File: src/rtl/acc_stream_driver_if.sv
// -----------------------------------------------------------------------------
// acc_stream_driver_if
//   Bundles the stream between the job driver and the floating-point
//   accumulator.
//
//   Bus semantics: there is no backpressure. valid qualifies data for exactly
//   the cycle it is high and the consumer must take it. start and finished are
//   single-cycle strobes that open and close a stream. result is meaningful
//   only while done is high.
//
//   Signals
//     start     driver -> acc   one-cycle accumulator clear
//     valid     driver -> acc   data is a live operand this cycle
//     data      driver -> acc   IEEE-754 single-precision operand
//     finished  driver -> acc   one-cycle end-of-stream marker
//     done      acc -> driver   sum is ready
//     result    acc -> driver   sum, qualified by done
//   Modports: master = driver side, slave = accumulator side.
// -----------------------------------------------------------------------------
interface acc_stream_driver_if;
  logic        start;
  logic        valid;
  logic [31:0] data;
  logic        finished;
  logic        done;
  logic [31:0] result;

  modport master (
    output start, valid, data, finished,
    input  done, result
  );

  modport slave (
    input  start, valid, data, finished,
    output done, result
  );
endinterface

File: src/rtl/acc_stream_driver.sv
// -----------------------------------------------------------------------------
// acc_stream_driver
//   On go, reads LENGTH consecutive words from a fixed-latency memory and
//   streams them to the accumulator. It then leaves the adder pipeline idle
//   for FLUSH_CYC cycles, pulses finished, waits for done (or a timeout) and
//   holds the captured sum until the next accepted go.
//
//   Ports
//     clk, reset        clock; synchronous active-high reset
//     go_i              one-cycle job request, honoured only in IDLE
//     base_addr_i       first word address, captured with go
//     length_i          word count, captured with go (0 is legal)
//     busy_o            job in progress (go accepted .. COMPLETE entered)
//     complete_o        one-cycle pulse, result_out_o / error_o valid
//     error_o           accumulator never answered; held until next go
//     result_out_o      captured sum; held until next go
//     mem_addr_o        memory read address
//     mem_read_o        read strobe, one word per cycle
//     mem_readdata_i    read data, MEM_LAT cycles after the strobe
//     acc               accumulator stream (master side)
//     state_o           one-hot FSM state for observation
// -----------------------------------------------------------------------------
module acc_stream_driver #(
  parameter int ADDR_W    = 10,
  parameter int LEN_W     = 16,
  parameter int MEM_LAT   = 2,
  parameter int FLUSH_CYC = 7,
  parameter int TIMEOUT   = 255
) (
  input  logic                  clk,
  input  logic                  reset,
  input  logic                  go_i,
  input  logic [ADDR_W-1:0]     base_addr_i,
  input  logic [LEN_W-1:0]      length_i,
  output logic                  busy_o,
  output logic                  complete_o,
  output logic                  error_o,
  output logic [31:0]           result_out_o,
  output logic [ADDR_W-1:0]     mem_addr_o,
  output logic                  mem_read_o,
  input  logic [31:0]           mem_readdata_i,
  acc_stream_driver_if.master   acc,
  output logic [7:0]            state_o
);

  localparam int FW = (FLUSH_CYC > 1) ? $clog2(FLUSH_CYC) : 1;
  localparam int TW = (TIMEOUT > 1) ? $clog2(TIMEOUT) : 1;

  typedef enum logic [7:0] {
    S_IDLE     = 8'h01,
    S_START    = 8'h02,
    S_ISSUE    = 8'h04,
    S_DRAIN    = 8'h08,
    S_FLUSH    = 8'h10,
    S_FINISH   = 8'h20,
    S_WAIT     = 8'h40,
    S_COMPLETE = 8'h80
  } state_e;

  state_e              state_q, state_d;
  logic [ADDR_W-1:0]   addr_q, addr_d;
  logic [LEN_W-1:0]    rem_q, rem_d;
  logic [FW-1:0]       flush_q, flush_d;
  logic [TW-1:0]       tmo_q, tmo_d;
  logic                error_q, error_d;
  logic [31:0]         result_q, result_d;
  logic [MEM_LAT-1:0]  track_q, track_d;
  logic                busy_q, busy_d;
  logic                complete_q, complete_d;
  logic                mem_read_q, mem_read_d;
  logic                start_q, start_d;
  logic                finished_q, finished_d;
  logic                valid_q, valid_d;
  logic [31:0]         data_q, data_d;

  // Next state and datapath updates.
  always_comb begin
    state_d  = state_q;
    addr_d   = addr_q;
    rem_d    = rem_q;
    flush_d  = '0;
    tmo_d    = '0;
    error_d  = error_q;
    result_d = result_q;

    unique case (state_q)
      S_IDLE: begin
        if (go_i) begin
          state_d  = S_START;
          addr_d   = base_addr_i;
          rem_d    = length_i;
          error_d  = 1'b0;
          result_d = '0;
        end
      end
      S_START: begin
        state_d = (rem_q == '0) ? S_FLUSH : S_ISSUE;
      end
      S_ISSUE: begin
        // rem_q counts down the words still to strobe, so a length of
        // all-ones never needs a wider counter. Address wraps naturally.
        addr_d = addr_q + 1'b1;
        rem_d  = rem_q - 1'b1;
        if (rem_q == LEN_W'(1)) state_d = S_DRAIN;
      end
      S_DRAIN: begin
        if (track_q == '0) state_d = S_FLUSH;
      end
      S_FLUSH: begin
        if (flush_q == FW'(FLUSH_CYC - 1)) state_d = S_FINISH;
        else                               flush_d = flush_q + 1'b1;
      end
      S_FINISH: begin
        state_d = S_WAIT;
      end
      S_WAIT: begin
        if (acc.done) begin
          result_d = acc.result;
          state_d  = S_COMPLETE;
        end else if (tmo_q == TW'(TIMEOUT - 1)) begin
          error_d  = 1'b1;
          result_d = '0;
          state_d  = S_COMPLETE;
        end else begin
          tmo_d = tmo_q + 1'b1;
        end
      end
      S_COMPLETE: begin
        state_d = S_IDLE;
      end
      default: begin
        state_d = S_IDLE;
      end
    endcase
  end

  // Registered outputs are decoded from the next state so each one lines up
  // with the state it belongs to.
  always_comb begin
    busy_d     = !(state_d == S_IDLE || state_d == S_COMPLETE);
    complete_d = (state_d == S_COMPLETE);
    mem_read_d = (state_d == S_ISSUE);
    start_d    = (state_d == S_START);
    finished_d = (state_d == S_FINISH);
    // Bit k set means a strobe issued k+1 cycles ago is still in flight; the
    // top bit marks the cycle its data sits on mem_readdata_i.
    track_d    = MEM_LAT'({track_q, mem_read_q});
    valid_d    = track_q[MEM_LAT-1];
    data_d     = track_q[MEM_LAT-1] ? mem_readdata_i : 32'h0;
  end

  always_ff @(posedge clk) begin
    if (reset) begin
      state_q    <= S_IDLE;
      addr_q     <= '0;
      rem_q      <= '0;
      flush_q    <= '0;
      tmo_q      <= '0;
      error_q    <= 1'b0;
      result_q   <= '0;
      track_q    <= '0;
      busy_q     <= 1'b0;
      complete_q <= 1'b0;
      mem_read_q <= 1'b0;
      start_q    <= 1'b0;
      finished_q <= 1'b0;
      valid_q    <= 1'b0;
      data_q     <= '0;
    end else begin
      state_q    <= state_d;
      addr_q     <= addr_d;
      rem_q      <= rem_d;
      flush_q    <= flush_d;
      tmo_q      <= tmo_d;
      error_q    <= error_d;
      result_q   <= result_d;
      track_q    <= track_d;
      busy_q     <= busy_d;
      complete_q <= complete_d;
      mem_read_q <= mem_read_d;
      start_q    <= start_d;
      finished_q <= finished_d;
      valid_q    <= valid_d;
      data_q     <= data_d;
    end
  end

  assign busy_o       = busy_q;
  assign complete_o   = complete_q;
  assign error_o      = error_q;
  assign result_out_o = result_q;
  assign mem_addr_o   = addr_q;
  assign mem_read_o   = mem_read_q;
  assign acc.start    = start_q;
  assign acc.valid    = valid_q;
  assign acc.data     = data_q;
  assign acc.finished = finished_q;
  assign state_o      = state_q;

endmodule

File: src/flat_wrapper.sv
// flat-port wrapper written by rule: the top's interface ports become plain ports
module acc_stream_driver_flat 
#(
  parameter int ADDR_W    = 10,
  parameter int LEN_W     = 16,
  parameter int MEM_LAT   = 2,
  parameter int FLUSH_CYC = 7,
  parameter int TIMEOUT   = 255
)
  (clk, reset, go_i, base_addr_i, length_i, busy_o, complete_o, error_o, result_out_o, mem_addr_o, mem_read_o, mem_readdata_i, state_o, acc_start, acc_valid, acc_data, acc_finished, acc_done, acc_result);
  acc_stream_driver_if acc_i ();
  input  logic clk;
  input  logic reset;
  input  logic go_i;
  input  logic [ADDR_W-1:0] base_addr_i;
  input  logic [LEN_W-1:0] length_i;
  output logic busy_o;
  output logic complete_o;
  output logic error_o;
  output logic [31:0] result_out_o;
  output logic [ADDR_W-1:0] mem_addr_o;
  output logic mem_read_o;
  input  logic [31:0] mem_readdata_i;
  output logic [7:0] state_o;
  output wire logic [$bits(acc_i.start)-1:0] acc_start;
  output wire logic [$bits(acc_i.valid)-1:0] acc_valid;
  output wire logic [$bits(acc_i.data)-1:0] acc_data;
  output wire logic [$bits(acc_i.finished)-1:0] acc_finished;
  input wire logic [$bits(acc_i.done)-1:0] acc_done;
  input wire logic [$bits(acc_i.result)-1:0] acc_result;
  assign acc_start = acc_i.start;
  assign acc_valid = acc_i.valid;
  assign acc_data = acc_i.data;
  assign acc_finished = acc_i.finished;
  assign acc_i.done = acc_done;
  assign acc_i.result = acc_result;
  acc_stream_driver #(.ADDR_W(ADDR_W), .LEN_W(LEN_W), .MEM_LAT(MEM_LAT), .FLUSH_CYC(FLUSH_CYC), .TIMEOUT(TIMEOUT)) u_core (.clk(clk), .reset(reset), .go_i(go_i), .base_addr_i(base_addr_i), .length_i(length_i), .busy_o(busy_o), .complete_o(complete_o), .error_o(error_o), .result_out_o(result_out_o), .mem_addr_o(mem_addr_o), .mem_read_o(mem_read_o), .mem_readdata_i(mem_readdata_i), .acc(acc_i), .state_o(state_o));
endmodule
File: config.mk
export PLATFORM = ihp-sg13g2
export DESIGN_NAME = acc_stream_driver_flat
export DESIGN_NICKNAME = d
export VERILOG_FILES = /design/src/rtl/acc_stream_driver_if.sv /design/src/rtl/acc_stream_driver.sv /design/src/flat_wrapper.sv
export SDC_FILE = /design/constraint.sdc
export NUM_CORES = 1
export LEC_CHECK = 0
export ABC_CLOCK_PERIOD_IN_PS = 2800
export BUFFER_PORTS_ARGS = -buffer_cell sg13g2_buf_1
export CAP_MARGIN = 15
export CORE_ASPECT_RATIO = 0.6
export CORE_MARGIN = 20
export CORE_UTILIZATION = 57
export CTS_BUF_LIST = sg13g2_buf_4
export DETAILED_ROUTE_END_ITERATION = 7
export PLACE_DENSITY = 0.95
export SYNTH_ARGS = -nofsm -noshare
export SYNTH_HDL_FRONTEND = slang
export SYNTH_SLANG_ARGS = --single-unit
File: constraint.sdc
create_clock -name clk -period 2.8 [get_ports clk]
set_input_delay 0.28 -clock clk [delete_from_list [all_inputs] [get_ports clk]]
set_output_delay 0.28 -clock clk [all_outputs]
set_load 0.05 [all_outputs]
Word-level counts from Yosys, hierarchy flattened

Cells that the tools add are included.

Register bits: 118
Bits in latches: 0
RAM bits: 0
Bits in read-only memories: 0
Bits of input ports: 94
Output and inout port bits: 89
Logic and storage cells: 73
Memories: 0

Add/subtract/negate cells: 4
Multiply operators: 0
Div/mod/pow operators: 0
Magnitude comparators: 0
Equality and inequality tests: 19
Shift-type cells: 0
Muxes and demuxes: 20
Bitwise logic cells: 3
Reductions and logical operators: 12

Operators by type and width:

| operator                                                                | count |
|---|---|
| 32-bit two-way mux                                                      | 3 |
| 32-bit case mux with 2 select lines                                     | 1 |
| 8-bit case mux with 7 select lines                                      | 1 |
| 8-bit two-way mux                                                       | 6 |
| 16-bit case mux with 2 select lines                                     | 1 |
| 10-bit case mux with 2 select lines                                     | 1 |
| 16-bit by 1-bit equality test with 1-bit output (second input constant) | 1 |
| 8-bit by 1-bit equality test with 1-bit output (second input constant)  | 2 |
| 8-bit by 2-bit equality test with 1-bit output (second input constant)  | 2 |
| 8-bit by 3-bit equality test with 1-bit output (second input constant)  | 2 |
| 8-bit by 6-bit equality test with 1-bit output (second input constant)  | 2 |
| 8-bit equality test (second input constant)                             | 2 |
| 16-bit zero test                                                        | 1 |
| 16-bit two-way mux                                                      | 1 |
| 16-bit by 1-bit subtractor with 16-bit output (second input constant)   | 1 |
| 10-bit by 1-bit adder with 10-bit output (second input constant)        | 1 |
| 10-bit two-way mux                                                      | 1 |
| 8-bit by 1-bit adder with 8-bit output (second input constant)          | 1 |
| 8-bit by 4-bit equality test with 1-bit output (second input constant)  | 1 |
| 8-bit by 5-bit equality test with 1-bit output (second input constant)  | 1 |
| 8-bit by 7-bit equality test with 1-bit output (second input constant)  | 1 |
| 5-bit two-way mux                                                       | 1 |
| 2-bit inequality test (second input constant)                           | 2 |
| 4-bit AND reduction                                                     | 1 |
| 16 further kinds                                                        | 21 |

Logic depth before layout (Yosys ltp)

Gate-level depths: netlist of run 1.

Word-level depth: 7
Depth in mapped cells: 8
Mapped depth without buffers: 5

Least setup slack after synthesis of run 1

OpenSTA, ideal clock, no wires.

Path kind: flip-flop to flip-flop
From: register u_core.state_q[6], in the netlist u_core.state_o[6]
To: register u_core.rem_q[12]
Setup time: 0.124 ns
Arrival: 1.259 ns
Required time: 2.676 ns
Path slack: 1.416 ns
Cell stages (with the launch flop): 9
Buffers on the path: 3
Period minus slack after synthesis: 1.384 ns
Path through: dfrbpq_1 > buf_8 > nor4_2 > and3_1 > buf_8 > buf_16 > nand4_1 > and2_1 > a21oi_2

Cells in the longest elaborated chain, start to end: 3
Elaborated cells on any way between the ends: 6
Classes of those cells: 3 x eq/ne; 1 x mux; 2 x reduce/logical

Ends and longest elaborated chain:

| element                                                                                                          | RTL line                 | text |
|---|---|---|
| start: declaration                                                                                               | acc_stream_driver.sv:60  | `state_e state_q, state_d;` |
| start signal: assignment                                                                                         | acc_stream_driver.sv:170 | `state_q <= state_d;` |
| 8-bit by 1-bit equality test with 1-bit output or 8-bit by 3-bit equality test with 1-bit output (tied branches) | acc_stream_driver.sv:86  | `unique case (state_q)` |
| 2-bit inequality test (no source line) or 2-bit nonzero test (tied branches)                                     | --                       |  |
| 2-bit AND reduction (no source line)                                                                             | --                       |  |
| end signal: assignment                                                                                           | acc_stream_driver.sv:172 | `rem_q <= rem_d;` |
| end: declaration                                                                                                 | acc_stream_driver.sv:62  | `logic [LEN_W-1:0] rem_q, rem_d;` |

Several ways; a longest one is shown, not always the timed one.
A chain may end at the register's enable or synchronous reset.

Worst setup path in the final report of run 1

From: register u_core.state_q[6], in the netlist u_core.state_o[6]
To: register u_core.addr_q[9], in the netlist u_core.mem_addr_o[9]

Cells in the longest elaborated chain, start to end: 3
Elaborated cells on any way between the ends: 6
Classes of those cells: 3 x eq/ne; 1 x mux; 2 x reduce/logical

Ends and longest elaborated chain:

| element                                                                                                          | RTL line                 | text |
|---|---|---|
| 8-bit by 1-bit equality test with 1-bit output or 8-bit by 3-bit equality test with 1-bit output (tied branches) | acc_stream_driver.sv:86  |  |
| 2-bit inequality test (no source line) or 2-bit nonzero test (tied branches)                                     | --                       |  |
| 2-bit AND reduction (no source line)                                                                             | --                       |  |
| end signal: assignment                                                                                           | acc_stream_driver.sv:171 | `addr_q <= addr_d;` |
| end: declaration                                                                                                 | acc_stream_driver.sv:61  | `logic [ADDR_W-1:0] addr_q, addr_d;` |

Several ways; a longest one is shown, not always the timed one.

==> results of run 1 <==
-- registers in the layout (all words and copies together) (netlist names) --
signal               cells
u_core.acc.data         32
u_core.acc.finished      1
u_core.acc.start         1
u_core.acc.valid         1
u_core.busy_o            1
u_core.error_o           1
u_core.flush_q           3
u_core.mem_addr_o       10
u_core.mem_read_o        1
u_core.rem_q            16
u_core.result_out_o     32
u_core.state_o           5
u_core.tmo_q             8
u_core.track_q           2
-- cell usage in the layout, fill, tap and decap left out --
master	n
nand3b_1	3
a21oi_1	33
nand2_2	3
a221oi_1	5
nand4_1	8
and2_1	42
nor2_2	2
nor4_2	5
nor3_1	12
and4_1	3
nor2_1	46
nand3_1	12
inv_1	62
a22oi_1	13
buf_1	212
nand2_1	44
buf_4	49
nor3_2	3
o21ai_1	53
or4_1	2
or2_1	4
tiehi	114
nor2b_1	13
a21oi_2	1
nand2b_1	4
and3_1	5
xor2_1	5
and3_2	1
dfrbpq_1	114
nor4_1	8
xnor2_1	6
a21o_1	1
mux2_1	1
-- where the power goes --
group / switching (mW) / total, mW / internal [mW]
clock network: 0.482 / 1.13 / 0.651
registers: 0.0288 / 2.28 / 2.25
logic: 0.184 / 0.266 / 0.0819
-- routing by layer --
| metal | up-vias | share of wire [%] | wire [µm] |
|---|---|---|---|
| Metal5 | - | 0.13 | 31 |
| Metal4 | 2 | 4.4 | 1083 |
| Metal3 | 208 | 44 | 10870 |
| Metal2 | 2269 | 51 | 12580 |
| Metal1 | 2454 | - | - |
-- through the flow --
step,setup WS [ns],power [mW]
3_5_place_dp,1.046,2.555
2_1_floorplan,1.416,2.489
3_3_place_gp,1.181,2.540
5_1_grt,0.8195,3.794
4_1_cts,0.9881,3.669
6_report,0.9592,3.681
-- cells by family (layout without fill, tap and decap cells) --
| kind of cell | after synthesis | count (layout) | share of synthesized area (%) |
|---|---|---|---|
| AO/OA/AOI/OAI | 106 | 106 | 10.67 |
| XOR/XNOR | 11 | 11 | 1.669 |
| buffers and inverters | 86 | 323 | 7.964 |
| flip-flops | 114 | 114 | 58.36 |
| multiplexers | 1 | 1 | 0.1896 |
| other | 1 | 114 | 0.07585 |
| AND/OR/NAND/NOR | 220 | 220 | 21.07 |
-- layout make-up --
| class | instances | area share [%] |
|---|---|---|
| sequential | 114 | 45.72 |
| tie | 114 | 6.774 |
| clock inverter | 14 | 0.6239 |
| clock buffer | 49 | 5.823 |
| multi-input combinational | 338 | 26.32 |
| timing repair buffer | 212 | 12.60 |
| inverter | 48 | 2.139 |
-- worst min-delay path by stage --
stage	slack, ns	depth (start not counted)	endpoint
finish	0.05	2	u_core.acc.data[13]$_SDFF_PP0_
global route	0.01	2	u_core.acc.data[13]$_SDFF_PP0_
CTS	0.03	2	u_core.acc.data[13]$_SDFF_PP0_
detailed placement	0.27	1	u_core.track_q[1]$_SDFF_PP0_
global placement	0.26	1	u_core.track_q[1]$_SDFF_PP0_
floorplan	0.26	1	u_core.track_q[1]$_SDFF_PP0_
==> impl_metrics.toml, run 1 <==
[grt]
grt.busiest_layer = "Metal2"
grt_first_pass_wirelength_mm = 36.05
maximum_number_of_pins_on_one_net_before_global_route_repair = 17
grt.overflow.total = 0
globalRouteTotalUtil_pct = 11.04
grtUsagemetal4_pct = 0.2160
via_count_of_the_first_global_routing_pass = 4888
grt_util_metal2_pct = 27.90
grt_antenna_before_repair = 0
globalRoutemetal3Util_pct = 17.26

[cts]
cts_sinks = 114
cts_hold_repair.buffers = 0
clock_tree.htree_level_count = 5
cts.repair_timing.setup_buffer_count = 0
clkSlewWorstSetupHoldPaths_ns = 0.04
insertion_delay_ns = 0.38
cts_root_buffer = "buf_4"
tritoncts_clock_tree = "done"
cts-buffers-inserted = 49
postCtsResizedCells = 0
clockBufferDepth = 3

[logic_synthesis]
postSynthCellCount = 539
postSynthRegisterBits = 114
synth.top_cell.area_share_pct = 58.36
post_synth_top_cells = "dfrbpq_1, o21ai_1, inv_1, nor2_1, nand2_1"
synthDominantAreaCellType = "dfrbpq_1"
synth_most_common_cell = "dfrbpq_1"
post_synth_main_area_contributors = "dfrbpq_1, o21ai_1, and2_1"
seq_area_frac_synth_pct = 58.36
synth.yosys.warnings = 1
combined_area_of_all_synthesized_cells_mm2 = 0.009569
synth.avg_cell_area_um2 = 17.75
synth.lib_cells_used.distinct = 36
postSynth.topFlopCell = "dfrbpq_1"

[place]
dp_hpwl_mm = 18.77
placement.io_buffers = 182
dpl.cell_count = 826
dpl-instance-area_mm2 = 0.01143
gp_congestion = 0.5514

[timing]
setup-tns-final_ns = 0
drv_slew = 0
worst_hold_slack_ns = 0.04510
max_slew_margin_pct = 82.99
final_critical_path_share_of_the_clock_period_pct = 65.74
fanout_violations = 1
max_slew.worst_pin.slew_ns = 0.4265
rsz0062_at_grt = "false"
report.final.setup_viol = 0
fin_skew_ns = 0.01595
max_clock_freq_mhz = 543.2
min_period_ns = 1.841
hold_viol = 0

[finish]
postLayoutCoreUtil_pct = 77.38
area_of_the_multi_input_gates_mm2 = 0.003215
drive_gt1_share_pct = 7.199
regArea_mm2 = 0.005585
diodes = 0
area_added_between_synthesis_and_finish_pct = 27.64
fin_cells = 889
n_fill_cell = 649
final_design_area_no_fill_mm2 = 0.01221
final_net_count = 971

[drt]
drcViolationCount = 0
detailedRoute.firstPassIterationCount = 5
postRouteWirelength_mm = 24.57
initialDrtViolationCount = 501
detail_route.vias_per_cell = 5.549
drt-wirelength-per-cell_um = 27.63
route.antenna.remaining_nets = 0
via_count = 4933

[setup_path]
cp_slowest_cell = "nor4_2"
startpoint = "u_core.state_o[6]$_SDFF_PP0_"
worst_path_max_stage_delay_ns = 0.34
reg2reg_setup_slack_ns = 0.96
crit-reg2reg-launch = "u_core.state_o[6]$_SDFF_PP0_"
worstPathRequired_ns = 3.04
critical_path_buf_inv_count = 3
cp-end-kind = "flop"
arrival_ns = 2.08
rr_worst_depth = 7
startpoint_type = "flop"
critical_path.max_fanout = 8
worst-path-stages = 7
critPathTopFamily = "simple AND/OR/NAND/NOR gates"
timing.setup.critical_path_class = "flop to flop"
cp_common_cell = "buf_1"
timing.critical_path.cells = "nor4_2, and4_1, buf_1, buf_1, buf_1, a21oi_1, a21oi_1"
worst_setup_path_endpoint = "u_core.mem_addr_o[9]$_SDFFE_PP0P_"
timing.rr.end = "u_core.mem_addr_o[9]$_SDFFE_PP0P_"

[floorplanning]
initial_standard_cell_utilization_of_the_core_pct = 60.62
design.core.area_mm2 = 0.01579
dieHeight_um = 140.4
dieArea_mm2 = 0.02909
num_tap_cells = 0
die_width_um = 207.3
std_cell_rows = 25
number_of_ports_placed_on_the_die_boundary = 183

[job]
cap_violations = 0

[min_path]
hold_path_startpoint = "mem_readdata_i[13]"
holdCritPathClass = "input pin to flop"

[status]
run_status = "finished, violations left"
violations_in_the_final_reports = "fanout limit"

[pwr]
total_leakage_power_nw = 289.7
power_per_cell_area_mw_per_mm2 = 301.3
ir_worst_vdd_mv = 7.406
Power figures use the tool's default switching activity.
==> inputs of run 2 (changes only) <==
ABC_CLOCK_PERIOD_IN_PS = 1600   (was 2800)
CORE_UTILIZATION = 48   (was 57)
PLACE_DENSITY = 0.86   (was 0.95)
clock period = 1.6 ns   (was 2.8 ns; I/O delays follow)
==> run 2 against run 1 <==
Against the previous run: the run still ends with fanout limit unresolved; utilization decreased by 6.5 points; cell count increased by 11%; hold slack got worse by 0.024 ns; count of clock-buffer cells in the layout unchanged; critical path type unchanged; via count increased by 7.7%; critical endpoint is now u_core.result_out_o[21]$_SDFFE_PP0P_; setup slack got worse by 0.85 ns; clock skew increased by 0.0066 ns.
==> impl_metrics.toml, run 2 (same netlist as run 1, synthesis figures left out) <==
[status]
run_status = "finished, violations left"
violations_in_the_final_reports = "fanout limit"

[drt]
initialDrtViolationCount = 332
route.antenna.remaining_nets = 0
metal2_length_mm = 13.81
drcViolationCount = 0
detail_route.vias_per_cell = 5.407
via_count = 5315
postRouteWirelength_mm = 27.34
metal3RoutedLength_mm = 12.11
drt-wirelength-per-cell_um = 27.81
detailedRoute.firstPassIterationCount = 5
metal4RoutedLength_mm = 1.351

[timing]
rsz0062_at_grt = "false"
min_period_ns = 1.487
report.final.setup_viol = 0
final_critical_path_share_of_the_clock_period_pct = 92.95
max_slew_margin_pct = 86.64
max_clock_freq_mhz = 672.4
fanout_violations = 1
setup-tns-final_ns = 0
fin_skew_ns = 0.02253
drv_slew = 0
hold_viol = 0
max_slew.worst_pin.slew_ns = 0.3349

[floorplanning]
std_cell_rows = 28
num_tap_cells = 0
initial_standard_cell_utilization_of_the_core_pct = 49.70
number_of_ports_placed_on_the_die_boundary = 183
dieArea_mm2 = 0.03320
dieHeight_um = 149.4
design.core.area_mm2 = 0.01925
die_width_um = 222.3

[setup_path]
arrival_ns = 1.73
worstPathRequired_ns = 1.85
rr_worst_depth = 7
startpoint_type = "flop"
cp-end-kind = "flop"
critical_path.max_fanout = 8
timing.setup.critical_path_class = "flop to flop"

[min_path]
holdCritPathClass = "input pin to flop"
timing.hold.worst_path_depth = 3

[grt]
grt.busiest_layer = "Metal2"
maximum_number_of_pins_on_one_net_before_global_route_repair = 17
globalRouteTotalUtil_pct = 10.73
via_count_of_the_first_global_routing_pass = 5404
grt.overflow.total = 0
grt_first_pass_wirelength_mm = 39.62
globalRoutemetal3Util_pct = 16.95
grt_util_metal2_pct = 26.18
grtUsagemetal4_pct = 0.9651
grt_antenna_before_repair = 0

[place]
placement.io_buffers = 182
gp_congestion = 0.5357
dp_hpwl_mm = 17.46
dpl.cell_count = 839

[finish]
final_net_count = 1065
most-common-layout-cells = "buf_1, dfrbpq_1, tiehi"
drive_gt1_share_pct = 7.528
n_fill_cell = 865
diodes = 0
layout.cells.most_common = "buf_1"
fin_cells = 983
area_added_between_synthesis_and_finish_pct = 42.68

[cts]
insertion_delay_ns = 0.39
clock_tree.htree_level_count = 5
cts-buffers-inserted = 49
tritoncts_clock_tree = "done"
clockBufferDepth = 3
cts_root_buffer = "buf_4"
cts_sinks = 114
clkSlewWorstSetupHoldPaths_ns = 0.04

[job]
cap_violations = 0

[pwr]
power_per_cell_area_mw_per_mm2 = 487.0
total_leakage_power_nw = 439.5
ir_worst_vdd_mv = 5.666
==> run 2: cell types whose count changed in the layout (fill, tap and decap cells not counted), sizes merged <==
cell	delta
dlygate4sd3	+80
buf	+14
==> run 2: worst paths after layout <==
kind,start,endpoint,slack (ns)
worst max-delay path,u_core.tmo_q[1]$_SDFF_PP0_,u_core.result_out_o[21]$_SDFFE_PP0P_,0.11
worst max register to register,u_core.tmo_q[1]$_SDFF_PP0_,u_core.result_out_o[21]$_SDFFE_PP0P_,0.11
worst min register to register,u_core.track_q[0]$_SDFF_PP0_,u_core.track_q[1]$_SDFF_PP0_,0.27
worst min-delay path,length_i[13],u_core.rem_q[13]$_SDFFE_PP0P_,0.02
==> run 2: what timing repair did <==
item,4_1_cts,5_1_grt
endpoints found under the setup margin,0,15
resized for setup,0,2
hold buffers,76,4
setup buffers,0,1
hold endpoints to repair,76,4
==> run 2: final cells by class <==
type                            instances  area (µm²)  area share [%]
Clock buffer                           49       711.2           5.209
Clock inverter                         14       76.20          0.5581
Inverter                               48       261.3           1.914
Multi-Input combinational cell        338        3215           23.55
Sequential cell                       114        5585           40.90
Tie cell                              114       827.4           6.060
Timing Repair Buffer                  306        2977           21.81
==> run 2: layer usage <==
layer	vias up	share of wire, %
Metal3	177	44
Metal5	-	0.21
Metal1	2647	-
Metal2	2485	51
Metal4	6	4.9
==> run 2: report_power, final <==
part	switching [mW]	total (mW)	internal, mW
sequential	0.0487	3.99	3.94
clock	0.919	2.06	1.14
combinational	0.340	0.600	0.260
total	1.31	6.65	5.34
==> run 2: metrics by stage <==
step | power (mW) | setup slack [ns] | cell area, µm² | hold slack, ns | util (%)
4_1_cts | 6.561 | 0.09465 | 13580 | 0.0001277 | 70.52
3_3_place_gp | 4.467 | 0.2222 | 11550 | 0.2625 | 59.99
3_5_place_dp | 4.480 | 0.1127 | 11550 | 0.2714 | 59.99
6_report | 6.650 | 0.1127 | 13650 | 0.02145 | 70.91
2_1_floorplan | 4.356 | 0.2162 | 10390 | 0.2465 | -
5_1_grt | 6.858 | 0.008714 | 13650 | 0.007203 | 70.91
==> run 2: worst max-delay path, stage by stage (launching register included) <==
cell and delay, ns:
dfrbpq_1 0.24, nand4_1 0.22, nor4_2 0.22, o21ai_1 0.19, nand2_2 0.17, buf_8 0.12, buf_2 0.12, o21ai_1 0.07
==> inputs of run 3 (changes only) <==
CAP_MARGIN = 20   (was 15)
CORE_ASPECT_RATIO = 0.7   (was 0.6)
==> run 3 against run 2 <==
Against the previous run: the flow still finishes with violations (fanout limit); critical endpoint is now u_core.result_out_o[2]$_SDFFE_PP0P_; clock power about the same; critical path type unchanged; largest cell class unchanged; hold slack got worse by 0.0077 ns; die area shrank 0.57%; utilization decreased by 0.35 points; clock skew decreased by 0.0059 ns; global-route usage up 0.52 points; maximum frequency fell by 1.1%; sequential cell count stayed put; cell count is 1.2% lower; combinational power shrank 2%; total power decreased by 0.31%.
==> impl_metrics.toml, run 3 (same netlist as run 1, synthesis figures left out) <==
[status]
run_status = "finished, violations left"
violations_in_the_final_reports = "fanout limit"

[floorplanning]
design.core.area_mm2 = 0.01911
std_cell_rows = 30
initial_standard_cell_utilization_of_the_core_pct = 50.09
dieHeight_um = 158.1
dieArea_mm2 = 0.03301
num_tap_cells = 0
number_of_ports_placed_on_the_die_boundary = 183
die_width_um = 208.8

[drt]
postRouteWirelength_mm = 28.30
metal4RoutedLength_mm = 1.587
detail_route.vias_per_cell = 5.546
metal2_length_mm = 14.48
route.antenna.remaining_nets = 0
drt-wirelength-per-cell_um = 29.14
detailedRoute.firstPassIterationCount = 4
via_count = 5385
initialDrtViolationCount = 314
drcViolationCount = 0
metal3RoutedLength_mm = 12.15

[finish]
layout.cells.most_common = "buf_1"
diodes = 0
drive_gt1_share_pct = 7.209
regArea_mm2 = 0.005585
final_net_count = 1053
final_design_area_no_fill_mm2 = 0.01348
area_added_between_synthesis_and_finish_pct = 40.88
n_fill_cell = 822
most-common-layout-cells = "buf_1, dfrbpq_1, tiehi"
area_of_the_multi_input_gates_mm2 = 0.003217

[timing]
min_period_ns = 1.504
final_critical_path_share_of_the_clock_period_pct = 94.01
max_slew_margin_pct = 86.54
max_slew.worst_pin.slew_ns = 0.3374
report.final.setup_viol = 0
postLayoutSetupSlackWorst_ns = 0.09591
drv_slew = 0
worst_hold_slack_ns = 0.01372
fanout_violations = 1
rsz0062_at_grt = "false"
hold_viol = 0
max_clock_freq_mhz = 664.9
fin_skew_ns = 0.01666
setup-tns-final_ns = 0

[grt]
via_count_of_the_first_global_routing_pass = 5453
grt.busiest_layer = "Metal2"
globalRoutemetal3Util_pct = 16.99
grt_first_pass_wirelength_mm = 40.87
maximum_number_of_pins_on_one_net_before_global_route_repair = 17
grt_antenna_before_repair = 0
grt.overflow.total = 0
grtUsagemetal4_pct = 1.174
globalRouteTotalUtil_pct = 11.25
grt_util_metal2_pct = 28.31

[cts]
cts_sinks = 114
clkSlewWorstSetupHoldPaths_ns = 0.04
clock_tree.htree_level_count = 5
insertion_delay_ns = 0.38
tritoncts_clock_tree = "done"
cts-buffers-inserted = 49
cts_root_buffer = "buf_4"
clockBufferDepth = 3
cts.repair_timing.setup_buffer_count = 0

[place]
detailedPlace.worstSlack_ns = 0.1160
gp_congestion = 0.5358
placement.io_buffers = 182
dp_hpwl_mm = 17.72
dpl-instance-area_mm2 = 0.01150

[job]
cap_violations = 0

[setup_path]
worst_path_max_stage_delay_ns = 0.26
critical_path.max_fanout = 8
startpoint_type = "flop"
cp-end-kind = "flop"
arrival_ns = 1.72
rr_worst_depth = 7
timing.setup.critical_path_class = "flop to flop"
timing.critical_path.cells = "or4_1, nor4_2, and3_2, buf_1, buf_2, nand2_1, o21ai_1"
cp_slowest_cell = "dfrbpq_1"
worstPathRequired_ns = 1.82

[pwr]
total_leakage_power_nw = 444.5
power_per_cell_area_mw_per_mm2 = 491.7
total_power_mw = 6.629
ir_worst_vdd_mv = 7.431

[min_path]
holdCritPathClass = "input pin to flop"
timing.hold.worst_path_depth = 3
## run 3: changes by cell type in the layout (fill, tap and decap cells not counted)
cell,before,now
and4_1,3,2
and4_2,0,1
buf_2,8,4
dlygate4sd3_1,80,73
buf_8,1,0
## run 3: cell type report
type | instances | share of cell area, %
flip-flops and latches | 114 | 41.43
multi-input cells | 338 | 23.86
repair buffers | 294 | 20.79
tie cells | 114 | 6.137
inverters | 48 | 1.938
clock buffers | 49 | 5.276
clock inverters | 14 | 0.5653
## run 3: worst paths after layout
check / end / slack, ns / startpoint
setup / recovery: u_core.result_out_o[2]$_SDFFE_PP0P_ / 0.1 / u_core.mem_read_o$_SDFF_PP0_
hold / removal: u_core.rem_q[12]$_SDFFE_PP0P_ / 0.01 / length_i[12]
setup reg to reg: u_core.result_out_o[2]$_SDFFE_PP0P_ / 0.1 / u_core.mem_read_o$_SDFF_PP0_
hold reg to reg: u_core.track_q[1]$_SDFF_PP0_ / 0.28 / u_core.track_q[0]$_SDFF_PP0_
## run 3: worst max-delay path: cells and delay by family (launching register included)
family	cells	cell delay [ns]
AO/OA/AOI/OAI	1	0.07
AND/OR/NAND/NOR	4	0.74
flip-flops	1	0.26
buffers and inverters	2	0.29
## run 3: timing repair
action,in CTS,in global routing
hold buffers,69,4
hold endpoints to repair,69,4
endpoints found under the setup margin,0,11
gates resized for setup,0,3
## run 3: power by group
group          total [mW]  switching, mW  internal (mW)
Sequential           3.99         0.0477           3.94
Clock                2.06          0.915           1.14
Combinational       0.585          0.340          0.245
## run 3: metrics by stage
| step | instances | util [%] |
|---|---|---|
| after floorplan | 652 | - |
| after global placement | 835 | 60.18 |
| after detailed placement | 835 | 60.18 |
| after CTS | 967 | 70.20 |
| after global routing | 971 | 70.56 |
| final | 971 | 70.56 |
## run 3: routing by layer
| metal | part of all wire [%] | vias up |
|---|---|---|
| Metal1 | - | 2626 |
| Metal2 | 51 | 2537 |
| Metal4 | 5.6 | 8 |
| Metal3 | 43 | 214 |
| Metal5 | 0.29 | - |
